<file path="config.mk">
export PLATFORM = ihp-sg13g2
export DESIGN_NAME = lpddr2_avl_arbiter
export DESIGN_NICKNAME = d
export VERILOG_FILES = /design/src/rtl/lpddr2_avl_arbiter.sv
export SDC_FILE = /design/constraint.sdc
export NUM_CORES = 1
export LEC_CHECK = 0
export ABC_AREA = 1
export BUFFER_PORTS_ARGS = -buffer_cell sg13g2_buf_2
export CAP_MARGIN = 10
export CORE_ASPECT_RATIO = 1.4
export CORE_MARGIN = 22
export CORE_UTILIZATION = 45
export CTS_CLUSTER_DIAMETER = 60
export CTS_CLUSTER_SIZE = 8
export DETAILED_ROUTE_END_ITERATION = 16
export PLACE_DENSITY_LB_ADDON = 0.25
export SKIP_CTS_REPAIR_TIMING = 1
export SLEW_MARGIN = 20
export SYNTH_ARGS = -nofsm -noshare
export SYNTH_HDL_FRONTEND = slang
export SYNTH_SLANG_ARGS = --single-unit
export TNS_END_PERCENT = 5
</file>
<file path="constraint.sdc">
create_clock -name clk_clk -period 1.2 [get_ports clk_clk]
set_clock_uncertainty 0.2 [all_clocks]
set_input_delay 0.12 -clock clk_clk [delete_from_list [all_inputs] [get_ports clk_clk]]
set_output_delay 0.12 -clock clk_clk [all_outputs]
set_load 0.02 [all_outputs]
</file>
<file path="src/rtl/lpddr2_avl_arbiter.sv">
// Two-port round-robin arbiter in front of a single LPDDR2 Avalon-MM controller port.
// Traffic is held off until calibration succeeds; a tag FIFO steers read returns.
module lpddr2_avl_arbiter #(
  parameter int ADDR_W          = 27,
  parameter int DATA_W          = 32,
  parameter int BE_W            = 4,
  parameter int MAX_OUTSTANDING = 8
) (
  input  logic              clk_clk,
  input  logic              reset_reset,
  input  logic [ADDR_W-1:0] m0_address,
  input  logic              m0_read,
  input  logic              m0_write,
  input  logic [DATA_W-1:0] m0_writedata,
  input  logic [BE_W-1:0]   m0_byteenable,
  output logic              m0_waitrequest,
  output logic [DATA_W-1:0] m0_readdata,
  output logic              m0_readdatavalid,
  input  logic [ADDR_W-1:0] m1_address,
  input  logic              m1_read,
  input  logic              m1_write,
  input  logic [DATA_W-1:0] m1_writedata,
  input  logic [BE_W-1:0]   m1_byteenable,
  output logic              m1_waitrequest,
  output logic [DATA_W-1:0] m1_readdata,
  output logic              m1_readdatavalid,
  output logic [ADDR_W-1:0] avl_address,
  output logic [DATA_W-1:0] avl_writedata,
  output logic [BE_W-1:0]   avl_byteenable,
  output logic              avl_read,
  output logic              avl_write,
  output logic              avl_beginbursttransfer,
  output logic              avl_burstcount,
  input  logic              avl_waitrequest_n,
  input  logic              avl_readdatavalid,
  input  logic [DATA_W-1:0] avl_readdata,
  input  logic              local_init_done,
  input  logic              local_cal_success,
  input  logic              local_cal_fail,
  output logic              mem_ready,
  output logic              rd_err
);

  localparam int PTR_W = $clog2(MAX_OUTSTANDING);
  localparam int CNT_W = PTR_W + 1;
  localparam logic [CNT_W-1:0] MAX_CNT = CNT_W'(MAX_OUTSTANDING);

  typedef enum logic [1:0] {
    S_INIT  = 2'd0,
    S_IDLE  = 2'd1,
    S_ISSUE = 2'd2
  } state_t;

  state_t               state_q, state_d;
  logic                 cal_fail_q, cal_fail_d;
  logic                 last_grant_q, last_grant_d;
  logic                 cmd_port_q, cmd_port_d;
  logic [ADDR_W-1:0]    avl_address_q, avl_address_d;
  logic [DATA_W-1:0]    avl_writedata_q, avl_writedata_d;
  logic [BE_W-1:0]      avl_byteenable_q, avl_byteenable_d;
  logic                 avl_read_q, avl_read_d;
  logic                 avl_write_q, avl_write_d;
  logic                 avl_bbt_q, avl_bbt_d;
  logic [MAX_OUTSTANDING-1:0] tag_q, tag_d;
  logic [PTR_W-1:0]     wr_ptr_q, wr_ptr_d;
  logic [PTR_W-1:0]     rd_ptr_q, rd_ptr_d;
  logic [CNT_W-1:0]     count_q, count_d;
  logic [DATA_W-1:0]    m0_readdata_q, m0_readdata_d;
  logic [DATA_W-1:0]    m1_readdata_q, m1_readdata_d;
  logic                 m0_rdv_q, m0_rdv_d;
  logic                 m1_rdv_q, m1_rdv_d;
  logic                 rd_err_q, rd_err_d;

  logic m0_elig_s, m1_elig_s;
  logic grant_valid_s, grant_s;
  logic push_s, pop_s;

  // Arbitration: a read is only eligible while a tag slot is free.
  always_comb begin
    m0_elig_s     = m0_write | (m0_read & (count_q < MAX_CNT));
    m1_elig_s     = m1_write | (m1_read & (count_q < MAX_CNT));
    grant_valid_s = (state_q == S_IDLE) & (m0_elig_s | m1_elig_s);
    if (m0_elig_s && m1_elig_s) begin
      grant_s = ~last_grant_q;
    end else if (m0_elig_s) begin
      grant_s = 1'b0;
    end else begin
      grant_s = 1'b1;
    end
  end

  assign m0_waitrequest = ~(grant_valid_s & (grant_s == 1'b0));
  assign m1_waitrequest = ~(grant_valid_s & (grant_s == 1'b1));

  // Next-state: FSM, command register, tag FIFO and read-return steering.
  always_comb begin
    state_d          = state_q;
    cal_fail_d       = cal_fail_q | local_cal_fail;
    last_grant_d     = last_grant_q;
    cmd_port_d       = cmd_port_q;
    avl_address_d    = avl_address_q;
    avl_writedata_d  = avl_writedata_q;
    avl_byteenable_d = avl_byteenable_q;
    avl_read_d       = avl_read_q;
    avl_write_d      = avl_write_q;
    avl_bbt_d        = 1'b0;
    tag_d            = tag_q;
    wr_ptr_d         = wr_ptr_q;
    rd_ptr_d         = rd_ptr_q;
    count_d          = count_q;
    m0_readdata_d    = m0_readdata_q;
    m1_readdata_d    = m1_readdata_q;
    m0_rdv_d         = 1'b0;
    m1_rdv_d         = 1'b0;
    rd_err_d         = rd_err_q;
    push_s           = 1'b0;
    pop_s            = 1'b0;

    case (state_q)
      S_INIT: begin
        if (local_init_done && local_cal_success && !local_cal_fail && !cal_fail_q) begin
          state_d = S_IDLE;
        end else begin
          state_d = S_INIT;
        end
      end
      S_IDLE: begin
        if (grant_valid_s) begin
          state_d      = S_ISSUE;
          last_grant_d = grant_s;
          cmd_port_d   = grant_s;
          avl_bbt_d    = 1'b1;
          // Write takes precedence when a requester strobes both.
          if (grant_s) begin
            avl_address_d    = m1_address;
            avl_writedata_d  = m1_writedata;
            avl_byteenable_d = m1_byteenable;
            avl_write_d      = m1_write;
            avl_read_d       = ~m1_write;
          end else begin
            avl_address_d    = m0_address;
            avl_writedata_d  = m0_writedata;
            avl_byteenable_d = m0_byteenable;
            avl_write_d      = m0_write;
            avl_read_d       = ~m0_write;
          end
        end else begin
          state_d = S_IDLE;
        end
      end
      S_ISSUE: begin
        if (avl_waitrequest_n) begin
          state_d     = S_IDLE;
          avl_read_d  = 1'b0;
          avl_write_d = 1'b0;
          push_s      = avl_read_q;
        end else begin
          state_d = S_ISSUE;
        end
      end
      default: begin
        state_d = S_INIT;
      end
    endcase

    if (avl_readdatavalid) begin
      if (count_q != {CNT_W{1'b0}}) begin
        pop_s    = 1'b1;
        rd_ptr_d = rd_ptr_q + PTR_W'(1);
        if (tag_q[rd_ptr_q]) begin
          m1_readdata_d = avl_readdata;
          m1_rdv_d      = 1'b1;
        end else begin
          m0_readdata_d = avl_readdata;
          m0_rdv_d      = 1'b1;
        end
      end else begin
        rd_err_d = 1'b1;
      end
    end else begin
      pop_s = 1'b0;
    end

    if (push_s) begin
      tag_d[wr_ptr_q] = cmd_port_q;
      wr_ptr_d        = wr_ptr_q + PTR_W'(1);
    end else begin
      wr_ptr_d = wr_ptr_q;
    end

    case ({push_s, pop_s})
      2'b10:   count_d = count_q + CNT_W'(1);
      2'b01:   count_d = count_q - CNT_W'(1);
      default: count_d = count_q;
    endcase
  end

  // State register with synchronous reset.
  always_ff @(posedge clk_clk) begin
    if (reset_reset) begin
      state_q          <= S_INIT;
      cal_fail_q       <= 1'b0;
      last_grant_q     <= 1'b1;
      cmd_port_q       <= 1'b0;
      avl_address_q    <= {ADDR_W{1'b0}};
      avl_writedata_q  <= {DATA_W{1'b0}};
      avl_byteenable_q <= {BE_W{1'b0}};
      avl_read_q       <= 1'b0;
      avl_write_q      <= 1'b0;
      avl_bbt_q        <= 1'b0;
      tag_q            <= {MAX_OUTSTANDING{1'b0}};
      wr_ptr_q         <= {PTR_W{1'b0}};
      rd_ptr_q         <= {PTR_W{1'b0}};
      count_q          <= {CNT_W{1'b0}};
      m0_readdata_q    <= {DATA_W{1'b0}};
      m1_readdata_q    <= {DATA_W{1'b0}};
      m0_rdv_q         <= 1'b0;
      m1_rdv_q         <= 1'b0;
      rd_err_q         <= 1'b0;
    end else begin
      state_q          <= state_d;
      cal_fail_q       <= cal_fail_d;
      last_grant_q     <= last_grant_d;
      cmd_port_q       <= cmd_port_d;
      avl_address_q    <= avl_address_d;
      avl_writedata_q  <= avl_writedata_d;
      avl_byteenable_q <= avl_byteenable_d;
      avl_read_q       <= avl_read_d;
      avl_write_q      <= avl_write_d;
      avl_bbt_q        <= avl_bbt_d;
      tag_q            <= tag_d;
      wr_ptr_q         <= wr_ptr_d;
      rd_ptr_q         <= rd_ptr_d;
      count_q          <= count_d;
      m0_readdata_q    <= m0_readdata_d;
      m1_readdata_q    <= m1_readdata_d;
      m0_rdv_q         <= m0_rdv_d;
      m1_rdv_q         <= m1_rdv_d;
      rd_err_q         <= rd_err_d;
    end
  end

  assign avl_address            = avl_address_q;
  assign avl_writedata          = avl_writedata_q;
  assign avl_byteenable         = avl_byteenable_q;
  assign avl_read               = avl_read_q;
  assign avl_write              = avl_write_q;
  assign avl_beginbursttransfer = avl_bbt_q;
  assign avl_burstcount         = 1'b1;
  assign m0_readdata            = m0_readdata_q;
  assign m1_readdata            = m1_readdata_q;
  assign m0_readdatavalid       = m0_rdv_q;
  assign m1_readdatavalid       = m1_rdv_q;
  assign mem_ready              = (state_q == S_IDLE) | (state_q == S_ISSUE);
  assign rd_err                 = rd_err_q;

endmodule

</file>
## After elaboration in Yosys (flattened, before gate mapping)

Index checks and enable logic that the tools add are counted.
W data, S select, Z words.

| storage, ports and cells | value |
|---|---|
| bits in registers | 156 |
| bits of input ports | 169 |
| output and inout bits | 137 |
| word-level logic and storage cells | 101 |

| operators by class | value |
|---|---|
| add/sub/neg operators | 4 |
| $lt $le $gt $ge | 4 |
| equality and inequality tests | 6 |
| muxes and demuxes | 29 |
| bitwise operators | 20 |
| reduce and logical (&&, ||, !) cells | 19 |

Operator list:

| kind | number |
|---|---|
| $mux W32 | 1 |
| $mux W27 | 1 |
| $mux W1 | 17 |
| $not A1 Y1 | 10 |
| $reduce_and A3 Y1 | 3 |
| $bwmux W8 | 1 |
| $lt A3 B4 Y1 const B | 2 |
| $pmux W4 S2 | 1 |
| $add A3 B1 Y3 const B | 2 |
| $pmux W2 S3 | 1 |
| $reduce_and A2 Y1 | 3 |
| $and A1 B1 Y1 | 5 |
| $logic_and A1 B1 Y1 | 5 |
| $or A1 B1 Y1 | 5 |
| $add A4 B1 Y4 const B | 1 |
| $eq A2 B1 Y1 const B | 2 |
| $eq A2 B2 Y1 const B | 2 |
| $lt A4 B4 Y1 const B | 1 |
| $mux W2 | 2 |
| $mux W4 | 1 |
| $ne A2 B2 Y1 const B | 2 |
| $pmux W1 S2 | 2 |
| $reduce_bool A2 Y1 | 2 |
| $reduce_bool A4 Y1 | 1 |
| 8 further kinds | 9 |

## Logic depth before layout (Yosys ltp)

Gate-level depths: netlist (run 1).

| depth | value |
|---|---|
| depth after elaboration | 8 |
| depth in mapped cells | 11 |
| depth with buffers taken out | 11 |

## Least setup slack after synthesis (run 1)

OpenSTA, ideal clock, no wires.

| timing | value |
|---|---|
| kind | reg2reg |
| start | register state_q[1] |
| end | register count_q[3] |
| library setup time | 118 ps |
| arrival | 921 ps |
| data required time | 882 ps |
| slack | -39 ps |
| stages on the path, launching flop included | 12 |
| path buffers | 0 |
| period minus slack after synthesis | 1239 ps |
| path through | dfrbpq_1 inv_4 nor2_2 nand3_1 nand2_2 nand2_1 a21oi_2 nor2b_1 nor2b_1 nand2_1 nand2_1 nor2b_1 |

| between the ends | value |
|---|---|
| word-level cells in the longest chain between the ends | 4 |
| elaborated cells between the ends (all ways) | 6 |
| classes of those cells | 3 x eq/ne; 2 x mux; 1 x reduce/logical |

RTL lines:

| what | line | text |
|---|---|---|
| start, declared | 54 | `state_t state_q, state_d;` |
| start signal, assigned | 221 | `state_q <= state_d;` |
| $eq A2 B2 Y1 (*) | 119 | `case (state_q)` |
| $mux W1 (*) | 119 |  |
| $eq A2 B1 Y1 or $eq A2 B2 Y1 (tied branches) | 191 | `case ({push_s, pop_s})` |
| $pmux W4 S2 or $reduce_bool A2 Y1 (tied branches) | -- |  |
| end signal, assigned | 214 | `count_q <= {CNT_W{1'b0}};` |
| end signal, assigned | 234 | `count_q <= count_d;` |
| end, declared | 67 | `logic [CNT_W-1:0] count_q, count_d;` |

Mark *: on every way between the ends. The rest lies on a longest branch, timed or not.
A chain may end at the register's enable or synchronous reset.

## Final worst setup path (run 1)

| timing | value |
|---|---|
| start | register count_q[3] |
| end | register avl_writedata_q[29] (netlist: avl_writedata[29]) |

| between the ends | value |
|---|---|
| word-level cells in the longest chain between the ends | 6 |
| elaborated cells between the ends (all ways) | 12 |
| classes of those cells | 1 x order compare; 3 x mux; 6 x bitwise; 2 x reduce/logical |

RTL lines:

| what | line | text |
|---|---|---|
| $lt A4 B4 Y1 (*) | 80, 81 |  |
| $and A1 B1 Y1 (on tied branches) | 80, 81 |  |
| $or A1 B1 Y1 (on tied branches) | 80, 81 |  |
| $mux W1, or another cell as far along | 85 | `end else if (m0_elig_s) begin` |
| $mux W1 or $and A1 B1 Y1 (tied branches) | 83, 82 |  |
| $mux W32 or $reduce_and A2 Y1 (tied branches) | -- |  |
| end signal, assigned | 206 | `avl_writedata_q <= {DATA_W{1'b0}};` |
| end signal, assigned | 226 | `avl_writedata_q <= avl_writedata_d;` |
| end, declared | 59 | `logic [DATA_W-1:0] avl_writedata_q, avl_writedata_d;` |

Marks and branches as above.

==> flow_metrics.env, run 1 <==
export IMPL_status="finished, violations left"
export IMPL_violations="negative hold slack, max-fanout violations, negative setup slack"
export IMPL_report_final_slew_viol_count=0
export IMPL_leakagePower_nw=614
export IMPL_worstPathCellList="inv_4, a21o_1, nand2b_1, nand2_2, inv_4, buf_1, buf_8, buf_8, a21oi_1, a21oi_1"
export IMPL_antenna_found_initial=0
export IMPL_reg2reg_depth=10
export IMPL_syn_area_per_cell_sq_um=16.7
export IMPL_whs_ns=-0.0144
export IMPL_drt_iter0_drc=792
export IMPL_well_tap_count=0
export IMPL_io_buffers=304
export IMPL_areaGrowthSynthToFinish_pct=76.6
export IMPL_grt_setup_unrepaired="yes"
export IMPL_start_util_pct=45.4
export IMPL_min_delay_path_depth=6
export IMPL_ctsRootBufferMaster="buf_8"
export IMPL_die_h_um=246
export IMPL_clock_latency_ns=0.37
export IMPL_fin_tns_setup_ns=-23.95
export IMPL_wire_per_inst_um=30.0
export IMPL_hpwl_mm=29.5
export IMPL_ir_drop_mv=14.1
export IMPL_ys_flop_type="dfrbpq_1"
export IMPL_worstPathMaxFanout=8
export IMPL_ant_nets=0
export IMPL_overflow=0
export IMPL_clkSinkCount=156
export IMPL_cp_end_kind="register"
export IMPL_clock_path_buffers=3
export IMPL_required_ns=1.21
export IMPL_ios=306
export IMPL_hold_viol_final=1
export IMPL_cts_tree="done"
export IMPL_rr_startpoint="count_q[3]$_SDFFE_PP0P_"
export IMPL_max_freq_mhz=663
export IMPL_p_per_area_nw_per_um2=817
export IMPL_synth_cells=784
export IMPL_cpPeakStageDelay_ns=0.20
export IMPL_synth_seq_area_share_pct=58.5
export IMPL_finalPower_mw=18.8
export IMPL_crit_slowest_cell="dfrbpq_2"
export IMPL_worst_setup_path_startpoint="count_q[3]$_SDFFE_PP0P_"
export IMPL_crit_family="buffers and inverters"
export IMPL_post_route_min_period_ns=1.51
export IMPL_antenna_cells=0
export IMPL_dr_pass1_iters=5
export IMPL_place_area_sq_um=18500
export IMPL_die_w_um=188
export IMPL_worst_path_buf_inv=5
export IMPL_cts_buffers=49
export IMPL_finalCritPeriodShare_pct=126
export IMPL_synth_distinct_cells=24
export IMPL_setup_viol=149
export IMPL_dieArea_sq_um=46200
export IMPL_place_congestion=0.622
export IMPL_min_to="state_q[0]$_SDFF_PP0_"
export IMPL_grt_pass1_wl_mm=54.0
export IMPL_finalNetCount=1744
export IMPL_max_cap_viol_count=0
export IMPL_fanout_violations=1
export IMPL_hold_start="m1_write"
export IMPL_track_usage_pct=10.3
export IMPL_r2r_slack_ns=-0.31
export IMPL_totalWireLength_mm=47.4
export IMPL_grt_max_degree=17
export IMPL_holdCritPathClass="input port to register"
export IMPL_grt_pass1_vias=7401
export IMPL_ys_ff_latch=156
export IMPL_timing_final_ws_setup_ns=-0.308
export IMPL_core_area_sq_um=28800
export IMPL_r2r_end="avl_writedata[29]$_SDFFE_PP0P_"
export IMPL_stdcell_area_sq_um=23100
export IMPL_cp_start_kind="register"
export IMPL_h_tree_depth=5
export IMPL_synth_area_sq_um=13100
export IMPL_rows=53
export IMPL_slew_headroom_pct=92.0
export IMPL_layout_drive_gt1_share_pct=30.8
export IMPL_cts_clk_slew_worst_paths_ns=0.03
export IMPL_path_class="register to register"
export IMPL_tightest_slew_ns=0.200
export IMPL_drt_vias_per_instance=5.73
export IMPL_cp_arrival_ns=1.52
export IMPL_yosys_warnings=1
export IMPL_dr_total_vias=9029
export IMPL_drc=0
export IMPL_fillers=1002
logic make-up after synthesis:
| kind of cell | count (synthesis) | synth area share (%) |
|---|---|---|
| flops | 156 | 58.5 |
| simple gates | 143 | 8.66 |
| compound gates | 357 | 25.0 |
| other cells | 1 | 0.0555 |
| buf+inv | 124 | 7.50 |
| xor+xnor | 3 | 0.333 |
synth_stat cells (5+ instances only):
master    count  share of area (%)
buf_2        22                1.5
buf_8         6                1.1
buf_4         5               0.56
o21ai_1     142                9.9
nor2_2        6               0.50
inv_2         5               0.28
nand3_1       6               0.42
inv_1        56                2.3
a21oi_1     210                 15
nor3_1       18                1.2
nand2_1      80                4.4
buf_1        28                1.6
nor2_1       21                1.2
nor2b_1       5               0.35
dfrbpq_1    156                 58
metrics by stage:
step	utilization [%]	worst slack (ns)	instances
6_report	80.2	-0.308	1577
3_3_place_gp	64.3	-0.160	1347
5_1_grt	80.2	-0.391	1577
4_1_cts	69.6	-0.525	1400
2_1_floorplan	-	-0.0376	940
3_5_place_dp	64.3	-0.214	1347
layout by cell type, fill, tap and decap left out, drive strengths merged, types with 2 or more instances in the layout:
master / n
a21o: 2
a21oi: 212
buf: 528
dfrbpq: 156
dlygate4sd3: 166
inv: 67
nand2: 83
nand2b: 3
nand3: 6
nor2: 27
nor2b: 5
nor3: 18
o21ai: 142
tiehi: 157
xnor2: 3
how the worst max path moves through the flow:
stage | end | cells after the start | slack (ns)
final | avl_writedata[29]$_SDFFE_PP0P_ | 10 | -0.31
after global routing | avl_writedata[29]$_SDFFE_PP0P_ | 10 | -0.39
after CTS | m0_waitrequest | 7 | -0.53
after detailed placement | m0_readdata[7]$_SDFFE_PP0P_ | 10 | -0.21
after global placement | avl_byteenable[2]$_SDFFE_PP0P_ | 9 | -0.16
after floorplan | tag_q[7]$_SDFFE_PP0P_ | 10 | -0.04
metal layers:
metal	track usage, %	wire, um	up-vias
Metal1	-	-	4240
Metal2	25.9	24700	4250
Metal3	16.4	18900	529
Metal4	0.135	3750	10
Metal5	0	77	-
power by group:
| part | internal, mW | switching [mW] |
|---|---|---|
| registers | 8.25 | 0.341 |
| clock network | 3.96 | 1.85 |
| logic | 2.14 | 2.30 |
tightest hold or removal path: cells and delay by family:
family | cells | cell delay (ns)
and+or+nand+nor | 2 | 0.10
buffers and inverters | 2 | 0.13
AOI/OAI and AO/OA | 2 | 0.17
registers in the layout (all words and copies together) (netlist names), 2 cells and up:
register	count
avl_writedata	32
m0_readdata	32
m1_readdata	32
avl_address	27
tag_q	8
avl_byteenable	4
count_q	4
rd_ptr_q	3
wr_ptr_q	3
state_q	2
area by class of cell:
cell class                 count  area [sq um]  share of cell area [%]
sequential                   156          7650                    33.1
clock buffer                  49          1500                    6.52
clock inverter                 4          21.8                  0.0944
inverter                      63           374                    1.62
timing repair buffer         645          7830                    33.9
tie                          157          1140                    4.94
multi-input combinational    503          4550                    19.7
(Power assumes the default switching activity.)
==> run 2: changes to the inputs <==
Settings changed: CTS_CLUSTER_DIAMETER 60 to 30, PLACE_DENSITY set to 0.85, PLACE_DENSITY_LB_ADDON 0.25 to not set.
==> flow_metrics.env, run 2 (synthesis results as in run 1) <==
export IMPL_grt_pass1_vias=7379
export IMPL_drc=0
export IMPL_die_w_um=188
export IMPL_clkSinkCount=156
export IMPL_areaGrowthSynthToFinish_pct=76.7
export IMPL_p_per_area_nw_per_um2=834
export IMPL_ctsRootBufferMaster="buf_8"
export IMPL_status="finished, violations left"
export IMPL_slew_headroom_pct=91.7
export IMPL_worstPathMaxFanout=4
export IMPL_regArea_sq_um=7650
export IMPL_max_cap_viol_count=0
export IMPL_r2r_slack_ns=-0.33
export IMPL_multi_input_area_sq_um=4590
export IMPL_clock_path_buffers=3
export IMPL_leakagePower_nw=626
export IMPL_die_h_um=246
export IMPL_final_cell_mix="334 x buf_2, 200 x a21oi_1, 166 x dlygate4sd3_1"
export IMPL_antenna_cells=0
export IMPL_max_freq_mhz=642
export IMPL_report_final_slew_viol_count=0
export IMPL_stdcell_area_sq_um=23100
export IMPL_post_route_min_period_ns=1.56
export IMPL_wire_per_inst_um=33.8
export IMPL_grt_max_degree=17
export IMPL_layout_drive_gt1_share_pct=31.6
export IMPL_final_util_pct=80.3
export IMPL_path_common_cell="buf_8"
export IMPL_violations="max-fanout violations, negative setup slack"
export IMPL_worst_setup_path_startpoint="count_q[3]$_SDFFE_PP0P_"
export IMPL_timing_final_ws_setup_ns=-0.357
export IMPL_place_area_sq_um=18300
export IMPL_setup_viol=151
export IMPL_hold_viol_final=0
export IMPL_totalWireLength_mm=53.5
export IMPL_finalNetCount=1747
export IMPL_cts_buffers=49
export IMPL_holdCritPathClass="input port to register"
export IMPL_cts_tree="done"
export IMPL_dr_total_vias=9887
export IMPL_place_congestion=0.632
export IMPL_layout_commonest_cell="buf_2"
export IMPL_ant_nets=0
export IMPL_hold_start="m1_write"
export IMPL_dieArea_sq_um=46200
export IMPL_drt_iter0_drc=1345
export IMPL_finalCritPeriodShare_pct=130
export IMPL_hpwl_mm=30.6
export IMPL_final_instance_count_excl_fill=1581
export IMPL_cp_arrival_ns=1.24
export IMPL_well_tap_count=0
export IMPL_rows=53
export IMPL_dr_pass1_iters=4
export IMPL_ios=306
export IMPL_drt_vias_per_instance=6.25
export IMPL_r2r_end="avl_address[25]$_SDFFE_PP0P_"
export IMPL_dp_cells=1348
export IMPL_fin_tns_setup_ns=-27.89
export IMPL_tightest_slew_ns=0.207
export IMPL_ir_drop_mv=14.0
export IMPL_io_buffers=304
export IMPL_h_tree_depth=5
export IMPL_cp_end_kind="primary output"
export IMPL_cts_clk_slew_worst_paths_ns=0.03
export IMPL_core_area_sq_um=28800
export IMPL_reg2reg_depth=9
export IMPL_grt_setup_unrepaired="yes"
export IMPL_min_delay_path_depth=6
export IMPL_fillers=930
export IMPL_grt_pass1_wl_mm=55.4
export IMPL_antenna_found_initial=0
export IMPL_path_class="register to primary output"
export IMPL_required_ns=0.88
export IMPL_cp_start_kind="register"
export IMPL_track_usage_pct=10.6
export IMPL_fanout_violations=1
export IMPL_start_util_pct=45.4
export IMPL_clock_latency_ns=0.37
export IMPL_overflow=0
export IMPL_cpPeakStageDelay_ns=0.20
export IMPL_rr_startpoint="count_q[3]$_SDFFE_PP0P_"
export IMPL_min_to="state_q[0]$_SDFF_PP0_"
export IMPL_worstPathCellList="inv_4, a21o_1, nor2_2, nor2_2, buf_8, nand2_2, buf_8, buf_8"
export IMPL_crit_slowest_cell="dfrbpq_2"
==> run 2: cell types whose count changed in the layout (fill, tap and decap cells not counted), moves of 3 or more <==
cell / change
nor3_2: -3
buf_4: -10
buf_8: +7
a21oi_2: +8
buf_1: +3
dfrbpq_2: +3
nor3_1: +3
dfrbpq_1: -3
buf_2: +7
a21oi_1: -8
buf_16: -3
==> run 2: how the worst max path moves through the flow <==
| stage | end | cells after the start |
|---|---|---|
| 3_5_place_dp | m1_readdata[18]$_SDFFE_PP0P_ | 9 |
| 4_1_cts | m1_waitrequest | 8 |
| 5_1_grt | m1_waitrequest | 8 |
| 6_report | m1_waitrequest | 8 |
| 2_1_floorplan | tag_q[7]$_SDFFE_PP0P_ | 10 |
| 3_3_place_gp | m0_readdata[23]$_SDFFE_PP0P_ | 10 |
==> run 2: worst max-delay path, delay by kind of cell, from the launching register on <==
family / cells / cell delay (ns)
AOI/OAI and AO/OA: 1 / 0.14
buffers and inverters: 4 / 0.31
DFF: 1 / 0.20
and+or+nand+nor: 3 / 0.23
==> run 2: layout make-up <==
cell class | count | share of cell area (%)
inverters | 63 | 1.63
tie cells | 157 | 4.93
multi-input cells | 503 | 19.9
repair buffers | 648 | 33.8
clock buffers | 50 | 6.55
clock inverters | 4 | 0.0943
flip-flops and latches | 156 | 33.1
==> run 2: metal layers <==
metal	track usage, %	routed length, um	up-vias
Metal1	-	-	4243
Metal4	0.442	7890	10
Metal3	14.2	17800	892
Metal2	29.9	27700	4742
Metal5	0	11	-
==> run 2: report_power, final <==
group          total, mW  internal (mW)  switching [mW]
Combinational       4.64           2.19            2.45
Clock               5.96           3.97            1.99
Sequential          8.65           8.26           0.395
==> run 2: per-stage QoR <==
step	hold slack (ns)	total power, mW	worst slack [ns]
6_report	0.0166	19.2	-0.357
5_1_grt	0.0388	19.8	-0.445
4_1_cts	-0.291	18.2	-0.538
3_5_place_dp	0.100	12.4	-0.269
3_3_place_gp	0.0896	12.3	-0.176
2_1_floorplan	0.0297	10.5	-0.0376
==> run 3: changes to the inputs <==
Settings changed: CTS_BUF_LIST set to sg13g2_buf_16.
==> flow_metrics.env, run 3 (synthesis results as in run 1) <==
export IMPL_hpwl_mm=30.6
export IMPL_max_freq_mhz=617
export IMPL_hold_viol_final=0
export IMPL_cp_start_kind="register"
export IMPL_tightest_slew_ns=0.219
export IMPL_ctsRootBufferMaster="buf_16"
export IMPL_cp_end_kind="register"
export IMPL_start_util_pct=45.4
export IMPL_fillers=842
export IMPL_reg2reg_depth=10
export IMPL_ant_nets=0
export IMPL_required_ns=1.13
export IMPL_wire_per_inst_um=36.2
export IMPL_status="finished, violations left"
export IMPL_dieArea_sq_um=46200
export IMPL_ir_drop_mv=13.6
export IMPL_dr_total_vias=10100
export IMPL_core_area_sq_um=28800
export IMPL_stdcell_area_sq_um=23800
export IMPL_hold_start="local_init_done"
export IMPL_timing_final_ws_setup_ns=-0.420
export IMPL_path_class="register to register"
export IMPL_cp_arrival_ns=1.55
export IMPL_cpPeakStageDelay_ns=0.20
export IMPL_place_congestion=0.632
export IMPL_violations="max-fanout violations, negative setup slack"
export IMPL_report_final_slew_viol_count=0
export IMPL_well_tap_count=0
export IMPL_layout_commonest_cell="buf_2"
export IMPL_rr_startpoint="count_q[3]$_SDFFE_PP0P_"
export IMPL_antenna_found_initial=0
export IMPL_drc=0
export IMPL_overflow=0
export IMPL_die_h_um=246
export IMPL_finalNetCount=1745
export IMPL_grt_max_degree=17
export IMPL_final_util_pct=82.8
export IMPL_post_route_min_period_ns=1.62
export IMPL_crit_slowest_cell="dfrbpq_2"
export IMPL_final_cell_mix="330 x buf_2, 197 x a21oi_1, 162 x dlygate4sd3_1"
export IMPL_grt_pass1_wl_mm=57.5
export IMPL_slew_headroom_pct=91.3
export IMPL_worstPathCellList="inv_4, a21o_1, nor2_2, nor2_2, buf_2, inv_4, buf_2, buf_8, a21oi_1, a21oi_1"
export IMPL_p_per_area_nw_per_um2=912
export IMPL_r2r_end="avl_writedata[24]$_SDFFE_PP0P_"
export IMPL_dr_pass1_iters=5
export IMPL_min_to="state_q[0]$_SDFF_PP0_"
export IMPL_clock_latency_ns=0.29
export IMPL_grt_setup_unrepaired="yes"
export IMPL_areaGrowthSynthToFinish_pct=82.1
export IMPL_dp_cells=1348
export IMPL_max_cap_viol_count=0
export IMPL_grt_pass1_vias=7521
export IMPL_whs_ns=0.00994
export IMPL_totalWireLength_mm=57.2
export IMPL_place_area_sq_um=18300
export IMPL_cts_tree="done"
export IMPL_r2r_slack_ns=-0.42
export IMPL_final_instance_count_excl_fill=1579
export IMPL_finalPower_mw=21.7
export IMPL_h_tree_depth=5
export IMPL_io_buffers=304
export IMPL_leakagePower_nw=609
export IMPL_track_usage_pct=11.1
export IMPL_finalCritPeriodShare_pct=135
export IMPL_clkSinkCount=156
export IMPL_ios=306
export IMPL_layout_drive_gt1_share_pct=32.0
export IMPL_fanout_violations=1
export IMPL_cts_buffers=49
export IMPL_die_w_um=188
export IMPL_cts_clk_slew_worst_paths_ns=0.02
export IMPL_worstPathMaxFanout=8
export IMPL_drt_vias_per_instance=6.41
export IMPL_drt_iter0_drc=1522
export IMPL_setup_viol=150
export IMPL_clock_path_buffers=3
export IMPL_antenna_cells=0
export IMPL_place_ws_ns=-0.269
export IMPL_holdCritPathClass="input port to register"
export IMPL_fin_tns_setup_ns=-27.73
export IMPL_rows=53
export IMPL_min_delay_path_depth=5
-- run 3: cell types whose count changed in the layout (fill, tap and decap cells not counted), moves of 3 or more --
cell,previous run,this run
a21oi_2,12,15
buf_16,19,51
buf_8,82,52
dlygate4sd3_1,166,162
buf_2,334,330
a21oi_1,200,197
-- run 3: final cells by class --
type / instances / area [sq um] / area share (%)
Inverter: 63 / 377 / 1.59
Timing Repair Buffer: 646 / 7760 / 32.6
Multi-Input combinational cell: 503 / 4620 / 19.4
Clock inverter: 5 / 27.2 / 0.114
Clock buffer: 49 / 2220 / 9.34
Sequential cell: 156 / 7650 / 32.2
Tie cell: 157 / 1140 / 4.79
-- run 3: layer usage --
| metal | vias to the layer above | wire length (um) | GRT usage (%) |
|---|---|---|---|
| Metal5 | - | 103 | 0 |
| Metal4 | 30 | 9950 | 0.923 |
| Metal3 | 1021 | 18300 | 14.3 |
| Metal2 | 4828 | 28800 | 31.5 |
| Metal1 | 4240 | - | - |
-- run 3: where the power goes --
part | internal, mW | total, mW | switching, mW
Sequential | 8.27 | 8.68 | 0.408
Clock | 5.93 | 8.26 | 2.33
Combinational | 2.23 | 4.76 | 2.54
-- run 3: worst max-delay path, delay by kind of cell (launching register included) --
kind / cells / cell delay (ns)
AOI/OAI and AO/OA: 3 / 0.49
buffers and inverters: 5 / 0.42
DFF: 1 / 0.20
and+or+nand+nor: 2 / 0.17
-- run 3: worst max path at each step --
stage	from	to	slack [ns]	cells after the start
floorplan	state_q[1]$_SDFF_PP0_	tag_q[7]$_SDFFE_PP0P_	-0.04	10
global placement	rd_ptr_q[0]$_SDFFE_PP0P_	m0_readdata[23]$_SDFFE_PP0P_	-0.18	10
detailed placement	rd_ptr_q[1]$_SDFFE_PP0P_	m1_readdata[18]$_SDFFE_PP0P_	-0.27	9
CTS	count_q[3]$_SDFFE_PP0P_	m1_waitrequest	-0.49	8
global route	count_q[3]$_SDFFE_PP0P_	avl_writedata[24]$_SDFFE_PP0P_	-0.45	10
finish	count_q[3]$_SDFFE_PP0P_	avl_writedata[24]$_SDFFE_PP0P_	-0.42	10
